$ cat src/rtl/prog_loader_pkg.sv
// Shared types and constants for the byte-stream program loader.
// Holds the loader state encoding and the byte width of the incoming stream.
package prog_loader_pkg;

   localparam int BYTE_W = 8;

   typedef enum logic [1:0] {
      IDLE  = 2'd0,
      LOAD  = 2'd1,
      CHECK = 2'd2,
      DONE  = 2'd3
   } state_t;

endpackage

$ cat src/rtl/prog_loader_if.sv
// Loader-facing bus: control, byte-stream handshake and program-memory write port.
// The master modport drives the stream; the slave modport is the loader itself.
interface prog_loader_if
   import prog_loader_pkg::*;
#(
   parameter int p_size = 6,
   parameter int i_size = 24
);

   logic              start;
   logic [p_size:0]   n_instr;
   logic [BYTE_W-1:0] rx_data;
   logic              rx_valid;
   logic              rx_ready;
   logic              wr_en;
   logic [p_size-1:0] wr_addr;
   logic [i_size-1:0] wr_data;
   logic              cpu_hold;
   logic              done;
   logic              err;

   modport master (
      output start, n_instr, rx_data, rx_valid,
      input  rx_ready, wr_en, wr_addr, wr_data, cpu_hold, done, err
   );

   modport slave (
      input  start, n_instr, rx_data, rx_valid,
      output rx_ready, wr_en, wr_addr, wr_data, cpu_hold, done, err
   );

endinterface

$ cat src/rtl/prog_loader_instr_assembler.sv
// Packs accepted bytes MSB-first into one instruction word; flags the cycle
// in which the final byte of a word is accepted, with the full word alongside.
module instr_assembler
   import prog_loader_pkg::*;
#(
   parameter int i_size = 24
) (
   input  logic              Clock,
   input  logic              Reset,
   input  logic              clear,
   input  logic              byte_valid,
   input  logic [BYTE_W-1:0] byte_in,
   output logic              word_done,
   output logic [i_size-1:0] word
);

   localparam int B  = i_size / BYTE_W;
   localparam int CW = $clog2(B + 1);
   localparam logic [CW-1:0] LAST = CW'(B - 1);

   logic [CW-1:0]     cnt;
   logic [i_size-1:0] shreg;

   // NOTE: every output of a combinational block is assigned on every path, so no latch is inferred.
   always_comb begin
      word      = (shreg << BYTE_W) | i_size'(byte_in);
      word_done = byte_valid && (cnt == LAST);
   end

   // NOTE: the shift register is reset with the counter so an aborted load leaves no stale byte behind.
   always_ff @(posedge Clock or posedge Reset) begin
      if (Reset) begin
         cnt   <= '0;
         shreg <= '0;
      end else if (clear) begin
         cnt   <= '0;
      end else if (byte_valid) begin
         shreg <= word;
         cnt   <= word_done ? '0 : cnt + CW'(1);
      end
   end

endmodule

$ cat src/rtl/prog_loader.sv
// Program loader top: FSM, instruction index, output registers and optional
// XOR checksum of the byte stream (enabled by defining PROG_LOADER_CHECKSUM_EN).
module prog_loader
   import prog_loader_pkg::*;
#(
   parameter int p_size  = 6,
   parameter int i_size  = 24,
   parameter int p_depth = 16
) (
   input logic          Clock,
   input logic          Reset,
   prog_loader_if.slave bus
);

   localparam logic [p_size:0] DEPTH = (p_size + 1)'(p_depth);
   localparam logic [p_size:0] ONE   = (p_size + 1)'(1);

   state_t            state;
   logic [p_size:0]   index;
   logic [p_size:0]   target;
   logic [p_size:0]   n_sat;
   logic              rx_ready_q;
   logic              cpu_hold_q;
   logic              done_q;
   logic              wr_en_q;
   logic [p_size-1:0] wr_addr_q;
   logic [i_size-1:0] wr_data_q;
   logic              accept;
   logic              byte_valid;
   logic              word_done;
   logic [i_size-1:0] word;

`ifdef PROG_LOADER_CHECKSUM_EN
   logic [BYTE_W-1:0] acc;
   logic              err_q;
`endif

   assign n_sat      = (bus.n_instr > DEPTH) ? DEPTH : bus.n_instr;
   assign accept     = bus.rx_valid && rx_ready_q;
   // A byte arriving together with start is dropped, never assembled.
   assign byte_valid = accept && !bus.start && (state == LOAD);

   instr_assembler #(.i_size(i_size)) u_asm (
      .Clock     (Clock),
      .Reset     (Reset),
      .clear     (bus.start),
      .byte_valid(byte_valid),
      .byte_in   (bus.rx_data),
      .word_done (word_done),
      .word      (word)
   );

   // NOTE: state registers use non-blocking assignments so every register samples pre-edge values.
   always_ff @(posedge Clock or posedge Reset) begin
      if (Reset) begin
         state      <= IDLE;
         index      <= '0;
         target     <= '0;
         rx_ready_q <= 1'b0;
         cpu_hold_q <= 1'b0;
         done_q     <= 1'b0;
         wr_en_q    <= 1'b0;
         wr_addr_q  <= '0;
         wr_data_q  <= '0;
`ifdef PROG_LOADER_CHECKSUM_EN
         acc        <= '0;
         err_q      <= 1'b0;
`endif
      end else begin
         wr_en_q <= 1'b0;
         if (bus.start) begin
            index  <= '0;
            target <= n_sat;
            done_q <= 1'b0;
`ifdef PROG_LOADER_CHECKSUM_EN
            acc    <= '0;
            err_q  <= 1'b0;
`endif
            if (n_sat == '0) begin
               state      <= DONE;
               done_q     <= 1'b1;
               rx_ready_q <= 1'b0;
               cpu_hold_q <= 1'b0;
            end else begin
               state      <= LOAD;
               rx_ready_q <= 1'b1;
               cpu_hold_q <= 1'b1;
            end
         end else begin
            case (state)
               LOAD: begin
                  if (byte_valid) begin
`ifdef PROG_LOADER_CHECKSUM_EN
                     acc <= acc ^ bus.rx_data;
`endif
                     if (word_done) begin
                        wr_en_q   <= 1'b1;
                        wr_addr_q <= index[p_size-1:0];
                        wr_data_q <= word;
                        index     <= index + ONE;
                        if ((index + ONE) == target) begin
`ifdef PROG_LOADER_CHECKSUM_EN
                           state      <= CHECK;
`else
                           state      <= DONE;
                           done_q     <= 1'b1;
                           rx_ready_q <= 1'b0;
                           cpu_hold_q <= 1'b0;
`endif
                        end
                     end
                  end
               end
`ifdef PROG_LOADER_CHECKSUM_EN
               CHECK: begin
                  if (accept) begin
                     err_q      <= (bus.rx_data != acc);
                     done_q     <= 1'b1;
                     state      <= DONE;
                     rx_ready_q <= 1'b0;
                     cpu_hold_q <= 1'b0;
                  end
               end
`endif
               default: ;
            endcase
         end
      end
   end

   assign bus.rx_ready = rx_ready_q;
   assign bus.cpu_hold = cpu_hold_q;
   assign bus.done     = done_q;
   assign bus.wr_en    = wr_en_q;
   assign bus.wr_addr  = wr_addr_q;
   assign bus.wr_data  = wr_data_q;
`ifdef PROG_LOADER_CHECKSUM_EN
   assign bus.err      = err_q;
`else
   assign bus.err      = 1'b0;
`endif

endmodule

$ cat src/flat_wrapper.sv
// flat-port wrapper written by rule: the top's interface ports become plain ports
module prog_loader_flat import prog_loader_pkg::*;
#(
   parameter int p_size  = 6,
   parameter int i_size  = 24,
   parameter int p_depth = 16
)
  (Clock, Reset, bus_start, bus_n_instr, bus_rx_data, bus_rx_valid, bus_rx_ready, bus_wr_en, bus_wr_addr, bus_wr_data, bus_cpu_hold, bus_done, bus_err);
  prog_loader_if #(.p_size(p_size), .i_size(i_size)) bus_i ();
  input logic Clock;
  input logic Reset;
  input wire logic [$bits(bus_i.start)-1:0] bus_start;
  input wire logic [$bits(bus_i.n_instr)-1:0] bus_n_instr;
  input wire logic [$bits(bus_i.rx_data)-1:0] bus_rx_data;
  input wire logic [$bits(bus_i.rx_valid)-1:0] bus_rx_valid;
  output wire logic [$bits(bus_i.rx_ready)-1:0] bus_rx_ready;
  output wire logic [$bits(bus_i.wr_en)-1:0] bus_wr_en;
  output wire logic [$bits(bus_i.wr_addr)-1:0] bus_wr_addr;
  output wire logic [$bits(bus_i.wr_data)-1:0] bus_wr_data;
  output wire logic [$bits(bus_i.cpu_hold)-1:0] bus_cpu_hold;
  output wire logic [$bits(bus_i.done)-1:0] bus_done;
  output wire logic [$bits(bus_i.err)-1:0] bus_err;
  assign bus_i.start = bus_start;
  assign bus_i.n_instr = bus_n_instr;
  assign bus_i.rx_data = bus_rx_data;
  assign bus_i.rx_valid = bus_rx_valid;
  assign bus_rx_ready = bus_i.rx_ready;
  assign bus_wr_en = bus_i.wr_en;
  assign bus_wr_addr = bus_i.wr_addr;
  assign bus_wr_data = bus_i.wr_data;
  assign bus_cpu_hold = bus_i.cpu_hold;
  assign bus_done = bus_i.done;
  assign bus_err = bus_i.err;
  prog_loader #(.p_size(p_size), .i_size(i_size), .p_depth(p_depth)) u_core (.Clock(Clock), .Reset(Reset), .bus(bus_i));
endmodule
$ cat config.mk
export PLATFORM = asap7
export DESIGN_NAME = prog_loader_flat
export DESIGN_NICKNAME = d
export VERILOG_FILES = /design/src/rtl/prog_loader_pkg.sv /design/src/rtl/prog_loader_if.sv /design/src/rtl/prog_loader_instr_assembler.sv /design/src/rtl/prog_loader.sv /design/src/flat_wrapper.sv
export SDC_FILE = /design/constraint.sdc
export NUM_CORES = 1
export LEC_CHECK = 0
export BUFFER_PORTS_ARGS = -buffer_cell BUFx4_ASAP7_75t_R
export CAP_MARGIN = 0
export CELL_PAD_IN_SITES_DETAIL_PLACEMENT = 1
export CELL_PAD_IN_SITES_GLOBAL_PLACEMENT = 1
export CORE_ASPECT_RATIO = 1.4
export CORE_MARGIN = 3
export CORE_UTILIZATION = 28
export CORNER = TC
export CTS_BUF_LIST = BUFx8_ASAP7_75t_R
export CTS_CLUSTER_DIAMETER = 25
export DETAILED_ROUTE_END_ITERATION = 7
export PLACE_DENSITY_LB_ADDON = 0.1
export SLEW_MARGIN = 20
export SYNTH_ARGS = -nofsm -noshare
export SYNTH_HDL_FRONTEND = slang
export SYNTH_HIERARCHICAL = 1
export SYNTH_MINIMUM_KEEP_SIZE = 0
export SYNTH_SLANG_ARGS = --single-unit
$ cat constraint.sdc
# times in ps, capacitances in fF
create_clock -name Clock -period 250 [get_ports Clock]
set_clock_uncertainty 5 [all_clocks]
set_input_delay 37.5 -clock Clock [delete_from_list [all_inputs] [get_ports Clock]]
set_output_delay 37.5 -clock Clock [all_outputs]
set_load 1 [all_outputs]
# After elaboration in Yosys (flattened, before gate mapping)
# Cells that the tools add are included.
# op_classes
n_addsub,2
order_cmp,1
n_eq_ne,3
n_bitwise,2
reduce_logical,14
n_mux,30
# ops
op,n
7-bit two-way mux,5
24-bit by 8-bit OR with 24-bit output,1
2-bit two-way mux,9
1-bit two-way mux,16
4-bit AND reduction,2
2-bit nonzero test,4
"7-bit by 1-bit adder with 7-bit output, second input constant",1
7-bit equality test,1
"7-bit by 5-bit > comparator with 1-bit output, second input constant",1
7-bit logical NOT,1
1-bit logical AND,4
3-bit AND reduction,1
"2-bit by 1-bit adder with 2-bit output, second input constant",1
"2-bit by 1-bit equality test with 1-bit output, second input constant",1
"2-bit equality test, second input constant",1
2-bit AND reduction,1
1-bit logical NOT,1
1-bit inverter,1
# word_totals
input_bits,19
out_inout_bits,35
regBits,67
word_cells,62

# Longest topological paths before layout
# Gate-level depths: netlist (run 1).
# logic_depth
word_depth,8
ltp_mapped,9
ltp_nobuf,8

# Hierarchy
# The synthesis (run 1) kept the hierarchy.
# modules_own_cells
module,cells_per_inst,instances,seq_area_each_um2,area_per_inst_um2
prog_loader,231,1,17.438,33.140
instr_assembler,91,1,6.823,12.830

# Worst setup path before layout (run 1)
# OpenSTA, ideal clock, no wires.
# synth_timing
kind,register to register
startpoint,register u_core.state[0]
endpoint,register u_core.index[3]
setup_slack_ps,-43.4
setup_ps,23.3
arrival_time_ps,265.1
stages_incl_launch_ff,10
path_buffers,1
period_less_slack_ps,293.4
t_required_ps,221.7
path_cell_list,DFFASRHQNx1 > NOR2x1 > AND4x2 > AND3x1 > NAND2x1 > INVx2 > BUFx2 > NAND2x1 > AO21x1 > OAI21x1
# synth_between
elab_chain_cells,5
elab_cells_between_ends,7
cone_classes,eq/ne: 1; reduce/logical: 6
# synth_rtl
item,line,source
from (decl),prog_loader.sv:18,state_t state;
from (signal assigned),prog_loader.sv:56,state <= IDLE;
from (signal assigned),prog_loader.sv:80,state <= DONE;
from (signal assigned),prog_loader.sv:85,state <= LOAD;
2-bit by 1-bit equality test with 1-bit output,prog_loader.sv:41,assign byte_valid = accept && !bus.start && (state == LOAD);
1-bit logical AND,prog_loader.sv:41,
net u_core.byte_valid,prog_loader.sv:29,logic byte_valid;
1-bit logical AND,prog_loader_instr_assembler.sv:27,word_done = byte_valid && (cnt == LAST);
net u_core.word_done,prog_loader.sv:30,logic word_done;
2-bit nonzero test (no source line),-,
3-bit AND reduction (no source line),-,
to (signal assigned),prog_loader.sv:100,index <= index + ONE;
to (decl),prog_loader.sv:19,logic [p_size:0] index;
# The timed path passes the listed nets, and every way through them passes these cells.
# A chain may end at the register's enable or synchronous reset.

# Worst setup path in the final report (run 1)
# Ends and elaborated chain as after synthesis.

==> results of run 1 <==
-- final cells by class --
type / instances / area [sq um]
fill: 973 / 99.2
sequential: 64 / 24.3
multi-input combinational: 161 / 16.2
timing repair buffer: 91 / 9.00
tap: 110 / 3.21
inverter: 68 / 3.12
tie: 65 / 2.84
clock buffer: 13 / 2.27
clock inverter: 3 / 0.175
timing repair inverter: 1 / 0.0729
-- stage by stage --
stage                     worst slack (ps)  instances
after CTS                            -27.7        572
after floorplan                      -40.1        384
after global placement               -25.0        551
after global routing                 -35.5        576
after detailed placement             -29.9        551
final                                -26.9        576
-- Yosys cell counts (2+ instances only) --
master	instances	area, sq um
OA211x2	2	0.233
AO21x1	8	0.700
INVx4	2	0.175
TIEHIx1	2	0.0875
NOR2x1	4	0.350
XNOR2x1	2	0.350
INVx1	64	2.80
BUFx2	19	1.39
NAND2x1	14	1.22
NOR3x1	2	0.321
AND2x2	2	0.175
OA21x2	50	5.10
OR3x1	19	1.66
BUFx6f	5	0.729
OR2x2	27	2.36
AOI21x1	2	0.233
AND3x1	10	0.875
DFFASRHQNx1	64	24.3
INVx2	2	0.117
OAI21x1	7	0.816
-- cell families (layout without fill, tap and decap cells) --
group / after synthesis / count (layout) / share of synthesized area
xor+xnor: 4 / 4 / 0.0146
buf+inv: 95 / 176 / 0.123
flops: 64 / 64 / 0.528
simple gates: 83 / 84 / 0.165
other cells: 3 / 65 / 0.00285
compound gates: 73 / 73 / 0.167
-- state kept, by name, summed over array words and instances, names as in the netlist --
register	count
u_core/index	7
u_core/bus.cpu_hold	1
u_core/bus.wr_en	1
u_core/target	5
u_core/u_asm/cnt	2
u_core/state	1
u_core/bus.wr_data	24
u_core/u_asm/shreg	16
u_core/bus.wr_addr	6
u_core/bus.done	1
-- what timing repair did --
action,CTS,global route
setup endpoints to repair,42,50
cloned,2,0
hold buffers,1,0
resized for setup,7,2
setup buffers,2,4
pin swaps,2,0
hold endpoints to repair,2,0
-- routing by layer --
metal,up-vias,global-route usage,share of wire
M5,0,0.0182,0.058
M2,1791,0.0737,0.36
M6,0,0,0
M4,41,0.0182,0.075
M1,1204,-,-
M3,112,0.0836,0.51
M7,-,0,0
-- worst paths after layout --
| path | slack, ps | startpoint | endpoint | depth (start not counted) |
|---|---|---|---|---|
| max | -27 | u_core/state[0] | u_core/index[3] | 9 |
| min | 11 | bus_rx_data[2] | u_core/bus.wr_data[2] | 2 |
| max reg2reg | -27 | u_core/state[0] | u_core/index[3] | 9 |
| min reg2reg | 67 | u_core/u_asm/shreg[8] | u_core/bus.wr_data[16] | 2 |
| max in group asynchronous | 142 | Reset | u_core/bus.wr_data[1] | 4 |
| min in group asynchronous | 17 | Reset | u_core/bus.wr_data[13] | 3 |
-- power groups by stage --
stage | Combinational [mW] | Sequential (mW) | Clock (mW)
3_5_place_dp | 0.0990 | 0.245 | 0
3_3_place_gp | 0.0992 | 0.245 | 0
5_1_grt | 0.107 | 0.242 | 0.306
4_1_cts | 0.102 | 0.241 | 0.297
2_1_floorplan | 0.0748 | 0.245 | 0
6_report | 0.100 | 0.241 | 0.292
==> reports/results.tsv, run 1 <==
stage	metric	value	unit
pwr	swShare	0.275	
cells_and_area	diodes	0	
worst_setup_path	crit_required	291	ps
pwr	pwr-share-clk	0.462	
drt	via_count	3148	
clock_tree	clk_latency	53	ps
synthesis	async_flop_share	1.00	
pwr	p_switching	0.174	mW
drt	vias_per_cell	5.47	
sta	layout_min_cycle_time	277	ps
worst_setup_path	crit_type	register to register	
floorplan	io_pins	54	
flow_run	cap_violations	0	
drt	dr.pass1.iters	4	
drt	drcViolationCount	0	
synthesis	syn_inst	322	
cells_and_area	drive_above_1_share	0.431	
worst_setup_path	start_kind	register	
clock_tree	root_buffer	BUFx8	
drt	routed_wl	1170	um
status	violations	setup timing	
pwr	p_leak	54.3	nW
synthesis	syn_avg_cell_area	0.143	sq um
floorplan	die-area	356	sq um
clock_tree	cts_inserted_buffers	9	
worst_setup_path	cpMaxStageDelayCell	DFFASRHQNx1	
sta	max_freq	3610	MHz
sta	hold_viol_final	0	
floorplan	coreArea	160	sq um
sta	fin_hold_ws	10.9	ps
synthesis	syn-cell-area	46.0	sq um
cells_and_area	final_cell_mix	INVx1 (64), DFFASRHQNx1 (64), TIEHIx1 (64)	
global_routing	grt_max_degree	34	
pwr	seqPwrFrac	0.380	
cells_and_area	design_area	61.1	sq um
drt	wl_m4	88	um
clock_tree	cts_tree	done	
clock_tree	path_clk_slew	16	ps
pwr	p_comb_frac	0.158	
worst_setup_path	end_kind	register	
status	status	complete, but fails checks	
placement	dpl-instance-area	57.6	sq um
floorplan	start_util	0.287	
worst_hold_path	hp-class	primary input to register	
clock_tree	cts_num_sinks	64	
worst_setup_path	path_cells	NOR2x1 -> AND4x2 -> AND3x1 -> NAND2x1 -> INVx2 -> BUFx6f -> OR2x6 -> AO21x1 -> OAI21x1	
cells_and_area	area_growth	33.0	%
placement	hpwl	849	um
floorplan	die_h	21.2	um
worst_setup_path	arrival	318	ps
synthesis	ys.flop_type	DFFASRHQNx1	
sta	fin_setup_tns	-872	ps
placement	gp_congestion	0.498	
drt	wl_m3	593	um
clock_tree	cts_max_level	3	
sta	rsz0062_at_grt	true	
floorplan	rows	55	
synthesis	synth.distinct_cells	35	
synthesis	ys_seq_elements	64	
synthesis	ys_warn_count	34	
drt	drt.antenna.violating_nets	0	
pwr	power.density	10400	nW/um^2
drt	m2_length	416	um
global_routing	grt_pass1_wl	1760	um
worst_setup_path	worstPathMaxFanout	15	
cells_and_area	fin_nets	480	
sta	setup_viol	40	
clock_tree	cts.path.max_buffers	2	
pwr	peakVddDrop	3.07	mV
global_routing	grt.total_usage	0.0398	
pwr	p_total	0.633	mW
worst_setup_path	slowest_delay	64	ps
global_routing	overflow	0	
global_routing	grt_pass1_vias	3086	
sta	relSlewSlack	0.491	
worst_setup_path	critical_path.top_delay_family	simple AND/OR/NAND/NOR gates	
sta	setup_ws	-26.9	ps
floorplan	die_width	16.8	um
sta	min_period_over_period	1.11	
cells_and_area	final_util	0.381	
pwr	p_int	0.459	mW
sta	worstMarginPinSlew	163	ps
drt	wl_per_cell	2.03	um
placement	port_buffers	52	
sta	maxSlewViolCount	0	
drt	drt_iter0_drc	37	
worst_setup_path	path_buf_inv	2	
synthesis	yosysSeqAreaShare	0.528	
No activity file was read; power rests on OpenSTA's default activity.
==> run 2: changes to the inputs <==
- CORE_ASPECT_RATIO: 1.4 -> default
- GPL_TIMING_DRIVEN: default -> 0
==> run 2 against run 1 <==
  * The flow still finishes with violations (setup timing)
  * First-iteration DRC count rose by 65%
  * Sequential cell count did not move
  * Power fell by 4.0%
  * Largest cell class unchanged
==> reports/results.tsv, run 2 (synthesis results as in run 1) <==
stage	metric	value	unit	change
cells_and_area	drive_above_1_share	0.461		+0.0294
placement	gp_congestion	0.513		+2.9%
worst_setup_path	crit_type	register to register		
clock_tree	cts_max_level	3		unchanged
cells_and_area	final_cell_mix	INVx1 (64), DFFASRHQNx1 (64), TIEHIx1 (64)		
sta	relSlewSlack	0.530		+0.0386
drt	routed_wl	1110	um	-4.8%
drt	top_layer	M5		
status	status	complete, but fails checks		
worst_setup_path	rrSetupSlack	-30	ps	-3 ps
sta	max_freq	3580	MHz	-1.0%
drt	wl_m3	472	um	-20%
worst_setup_path	slowest_delay	65	ps	about the same
clock_tree	clk_latency	54	ps	about the same
drt	m2_length	488	um	+17%
cells_and_area	final_util	0.405		+0.0242
worst_setup_path	path_cells	NOR2x1 -> AND4x2 -> AND3x4 -> NAND2x2 -> INVx3 -> OA211x2 -> OA211x2 -> OA21x2		
clock_tree	cts_inserted_buffers	9		unchanged
drt	vias_per_cell	5.47		about the same
pwr	peakVddDrop	2.91	mV	-5.2%
flow_run	cap_violations	0		unchanged
clock_tree	hold_buffers	0		-1
drt	wl_per_cell	1.93	um	-4.8%
global_routing	grt_max_degree	25		-26%
drt	via_count	3151		+0.095%
worst_setup_path	r2r-end	u_core/bus.done		
sta	rsz0062_at_grt	true		
sta	worstMarginPinSlew	151	ps	-12.3 ps
floorplan	die_width	18.8	um	+12%
placement	hpwl	803	um	-5.5%
sta	setup_viol	54		+35%
worst_setup_path	cpMaxStageDelayCell	DFFASRHQNx1		
worst_setup_path	arrival	310	ps	-8 ps
clock_tree	cts_tree	done		
global_routing	grt_pass1_vias	3140		+1.7%
worst_setup_path	r2r.worst_path.cells	8		-1
global_routing	overflow	0		unchanged
clock_tree	cts.path.max_buffers	2		unchanged
worst_setup_path	start_kind	register		
drt	dr.pass1.iters	3		-1
cells_and_area	largest_reg_flops	24		unchanged
sta	setup_ws	-29.7	ps	-2.80 ps
cells_and_area	area_growth	39.6	%	
pwr	p_leak	63.3	nW	+17%
floorplan	die-area	354	sq um	-0.61%
cells_and_area	fin_nets	498		+3.8%
pwr	p_total	0.607	mW	-4.0%
drt	drt.antenna.violating_nets	0		unchanged
placement	port_buffers	52		unchanged
status	violations	setup timing		
floorplan	coreArea	158	sq um	-1.3%
floorplan	rows	46		-16%
drt	drcViolationCount	0		unchanged
pwr	power.density	9470	nW/um^2	-8.6%
cells_and_area	diodes	0		unchanged
floorplan	io_pins	54		unchanged
cells_and_area	fillers	981		+0.82%
worst_setup_path	timing.rr.start	u_core/state[0]		
sta	min_period_over_period	1.12		+0.0112
floorplan	start_util	0.290		+0.00380
clock_tree	path_clk_slew	15	ps	about the same
worst_setup_path	cp_common_cell	OA211x2		
worst_setup_path	critical_path.top_delay_family	simple AND/OR/NAND/NOR gates		
worst_hold_path	hp-class	primary input to async pin		
sta	layout_min_cycle_time	280	ps	+2.80 ps
worst_setup_path	crit_required	280	ps	-11 ps
worst_setup_path	worstPathMaxFanout	5		-10
worst_setup_path	path_buf_inv	1		-1
clock_tree	cts_num_sinks	64		unchanged
drt	wl_m4	113	um	+28%
drt	drt_iter0_drc	61		+65%
sta	maxSlewViolCount	0		unchanged
clock_tree	root_buffer	BUFx8		
floorplan	die_h	18.8	um	-11%
global_routing	grt.total_usage	0.0398		-0.0000691
sta	hold_viol_final	0		unchanged
worst_setup_path	end_kind	register		
global_routing	grt_pass1_wl	1770	um	+0.85%
run 2: area by class of cell:
cell class	instances	area [sq um]	share of cell area
sequential	64	24.3	0.378
multi-input combinational	160	16.3	0.255
timing repair buffer	85	9.37	0.146
buffer	25	3.25	0.0507
inverter	68	3.12	0.0486
tie	65	2.84	0.0443
tap	92	2.68	0.0418
clock buffer	10	1.75	0.0273
clock inverter	6	0.423	0.00659
timing repair inverter	1	0.117	0.00182
run 2: worst min-delay path, cell delays in order:
cell and delay (ps):
BUFx4 23, INVx2 13, BUFx12f 22
run 2: metrics by stage:
stage / cells / setup slack [ps] / TNS, ps / hold slack (ps) / area (sq um)
2_1_floorplan: 384 / -40.1 / -1246 / 41.5 / 48.8
3_3_place_gp: 528 / -71.9 / -2490 / 51.4 / 56.8
3_5_place_dp: 530 / -72.1 / -2470 / 51.8 / 57.4
4_1_cts: 573 / -33.0 / -1068 / 8.65 / 63.8
5_1_grt: 576 / -37.3 / -1363 / 7.83 / 64.2
6_report: 576 / -29.7 / -926 / 10.6 / 64.2
run 2: power breakdown:
part / switching, mW / total, mW / internal [mW]
Sequential: 0.00750 / 0.241 / 0.233
Combinational: 0.0528 / 0.104 / 0.0516
Clock: 0.119 / 0.262 / 0.144
run 2: worst max-delay path by stage:
stage / start / to / depth (start not counted)
finish: u_core/state[0] / u_core/bus.done / 8
detailed placement: bus_start / u_core/bus.wr_data[12] / 9
global route: u_core/state[0] / u_core/bus.done / 8
CTS: u_core/bus.cpu_hold / u_core/bus.done / 8
floorplan: u_core/state[0] / u_core/bus.done / 8
global placement: bus_start / u_core/bus.wr_data[12] / 9
run 2: routing by layer:
| layer | vias to the layer above | GRT usage |
|---|---|---|
| M2 | 1780 | 0.0888 |
| M6 | 0 | 0 |
| M1 | 1239 | - |
| M3 | 101 | 0.0676 |
| M4 | 31 | 0.0231 |
| M7 | - | 0 |
| M5 | 0 | 0.0166 |
run 2: repair_timing:
| action | CTS | global route |
|---|---|---|
| endpoints found under the setup margin | 40 | 50 |
| cloned | 4 | 1 |
| resized for setup | 46 | 4 |
| setup buffers | 24 | 5 |
| pin swaps | 10 | 7 |
==> run 3: changes to the inputs <==
- CORE_MARGIN: 3 -> 2
- CORE_UTILIZATION: 28 -> 43
==> run 3 against run 2 <==
  * Global-route usage is 1.8 points higher
  * Via count shrank 1.7%
  * The flow still finishes with violations (setup timing)
  * Routed wire length shrank 15%
  * Non-clock buffer count fell by 12
==> reports/results.tsv, run 3 (synthesis results as in run 1) <==
stage	metric	value	unit	change
status	status	complete, but fails checks		
status	violations	setup timing		
clock_tree	cts_num_sinks	64		unchanged
worst_setup_path	r2r-end	u_core/bus.done		
clock_tree	clk_latency	52	ps	-2 ps
floorplan	die_width	14.3	um	-24%
global_routing	grt_pass1_vias	3014		-4.0%
flow_run	cap_violations	0		unchanged
drt	via_count	3099		-1.7%
worst_setup_path	arrival	307	ps	-3 ps
floorplan	io_pins	54		unchanged
pwr	p_switching	0.163	mW	-8.6%
sta	min_period_over_period	1.11		-0.00509
pwr	p_total	0.572	mW	-5.9%
placement	hpwl	705	um	-12%
sta	rsz0062_at_grt	true		
cells_and_area	final_cell_mix	INVx1 (65), DFFASRHQNx1 (64), TIEHIx1 (64)		
global_routing	grt_pass1_wl	1550	um	-13%
cells_and_area	final_cells	543		-5.7%
global_routing	overflow	0		unchanged
pwr	pwr-share-clk	0.398		-0.034
cells_and_area	area_growth	33.4	%	
drt	drcViolationCount	0		unchanged
cells_and_area	largest_reg_flops	24		unchanged
floorplan	die-area	206	sq um	-42%
worst_setup_path	start_kind	register		
drt	dr.pass1.iters	4		+1
worst_setup_path	worstPathMaxFanout	5		unchanged
cells_and_area	final_common_cell	INVx1		
cells_and_area	fillers	774		-21%
worst_setup_path	rrSetupSlack	-28	ps	about the same
pwr	seqPwrFrac	0.422		+0.026
worst_setup_path	r2r.worst_path.cells	8		unchanged
sta	maxSlewViolCount	0		unchanged
drt	drt.antenna.violating_nets	0		unchanged
pwr	p_leak	58.0	nW	-8.5%
clock_tree	cts_inserted_buffers	9		unchanged
floorplan	rows	37		-20%
clock_tree	cts_tree	done		
floorplan	coreArea	102	sq um	-35%
clock_tree	cts.path.max_buffers	2		unchanged
drt	drt_iter0_drc	72		+18%
sta	setup_viol	54		unchanged
pwr	p_comb_frac	0.180		+0.008
sta	max_freq	3590	MHz	+0.46%
placement	port_buffers	52		unchanged
worst_setup_path	end_kind	register		
pwr	peakVddDrop	3.57	mV	+23%
pwr	p_int	0.408	mW	-4.7%
placement	gp_congestion	0.567		+10%
sta	relSlewSlack	0.533		+0.00375
clock_tree	path_clk_slew	13	ps	about the same
clock_tree	cts_max_level	3		unchanged
worst_hold_path	hp-class	primary input to async pin		
sta	hold_viol_final	0		unchanged
global_routing	grt.total_usage	0.0575		+0.0177
floorplan	start_util	0.449		+0.158
sta	worstMarginPinSlew	149	ps	-1.20 ps
drt	vias_per_cell	5.71		+4.3%
sta	fin_setup_tns	-900	ps	+26.5 ps
clock_tree	root_buffer	BUFx8		
floorplan	die_h	14.3	um	-24%
cells_and_area	final_util	0.598		+0.193
pwr	power.density	9320	nW/um^2	-1.5%
cells_and_area	diodes	0		unchanged
cells_and_area	drive_above_1_share	0.439		-0.0215
placement	dpl_worst_slack	-69.1	ps	+2.95 ps
sta	layout_min_cycle_time	278	ps	-1.27 ps
cells_and_area	fin_nets	486		-2.4%
drt	wl_per_cell	1.73	um	-10%
clock_tree	hold_buffers	0		unchanged
placement	post-place-cells	511		-3.6%
pwr	swShare	0.286		-0.00867
sta	setup_ws	-28.4	ps	+1.27 ps
worst_setup_path	timing.rr.start	u_core/bus.cpu_hold		
worst_setup_path	crit_required	279	ps	about the same
worst_setup_path	crit_type	register to register		
global_routing	grt_max_degree	25		unchanged
drt	routed_wl	940	um	-15%
[run 3: through the flow]
| step | instance area [sq um] | hold WS (ps) |
|---|---|---|
| 2_1_floorplan | 48.8 | 41.5 |
| 3_3_place_gp | 56.2 | 51.2 |
| 3_5_place_dp | 56.5 | 51.8 |
| 4_1_cts | 60.2 | 11.9 |
| 5_1_grt | 61.3 | 11.4 |
| 6_report | 61.3 | 12.3 |
[run 3: routing by layer]
metal	vias up	routed length (um)	GRT usage
M1	1212	-	-
M2	1725	390	0.129
M3	132	434	0.107
M4	30	90	0.0275
M5	0	25	0.0202
M6	0	0	0
M7	-	0	0
[run 3: worst max path at each step]
stage,startpoint,to,slack (ps)
2_1_floorplan,u_core/state[0],u_core/bus.done,-40
3_3_place_gp,bus_start,u_core/bus.wr_data[5],-66
3_5_place_dp,bus_start,u_core/bus.wr_data[11],-69
4_1_cts,u_core/bus.cpu_hold,u_core/bus.done,-29
5_1_grt,u_core/bus.cpu_hold,u_core/bus.done,-37
6_report,u_core/bus.cpu_hold,u_core/bus.done,-28
[run 3: power groups by stage]
stage / logic, mW / registers (mW) / clock network [mW]
after floorplan: 0.0748 / 0.245 / 0
final: 0.103 / 0.241 / 0.227
after global routing: 0.110 / 0.242 / 0.239
after CTS: 0.103 / 0.241 / 0.231
after global placement: 0.0984 / 0.245 / 0
after detailed placement: 0.101 / 0.246 / 0
[run 3: final cells by class]
cell class	count	area [sq um]	area share
Sequential cell	64	24.3	0.396
Multi-Input combinational cell	160	16.3	0.266
Clock buffer	9	1.57	0.0257
Inverter	68	3.12	0.0509
Timing Repair Buffer	73	7.87	0.128
Buffer	25	2.87	0.0468
Tie cell	65	2.84	0.0464
Timing Repair inverter	1	0.117	0.00190
Clock inverter	4	0.204	0.00333
Tap cell	74	2.16	0.0352
[run 3: critical path, stage by stage (launching register included)]
cell	delay (ps)
DFFASRHQNx1	64
NOR2x1	15
AND4x2	40
AND3x4	29
NAND2x2	13
INVx3	13
OA211x2	27
OA211x2	30
OA21x2	22
[run 3: timing repair]
action                     CTS  global route
setup buffers               13             6
setup endpoints to repair   40            50
resized for setup           17            16
pin swaps                    3             8
gates cloned                 2             1
hold endpoints to repair     0             0
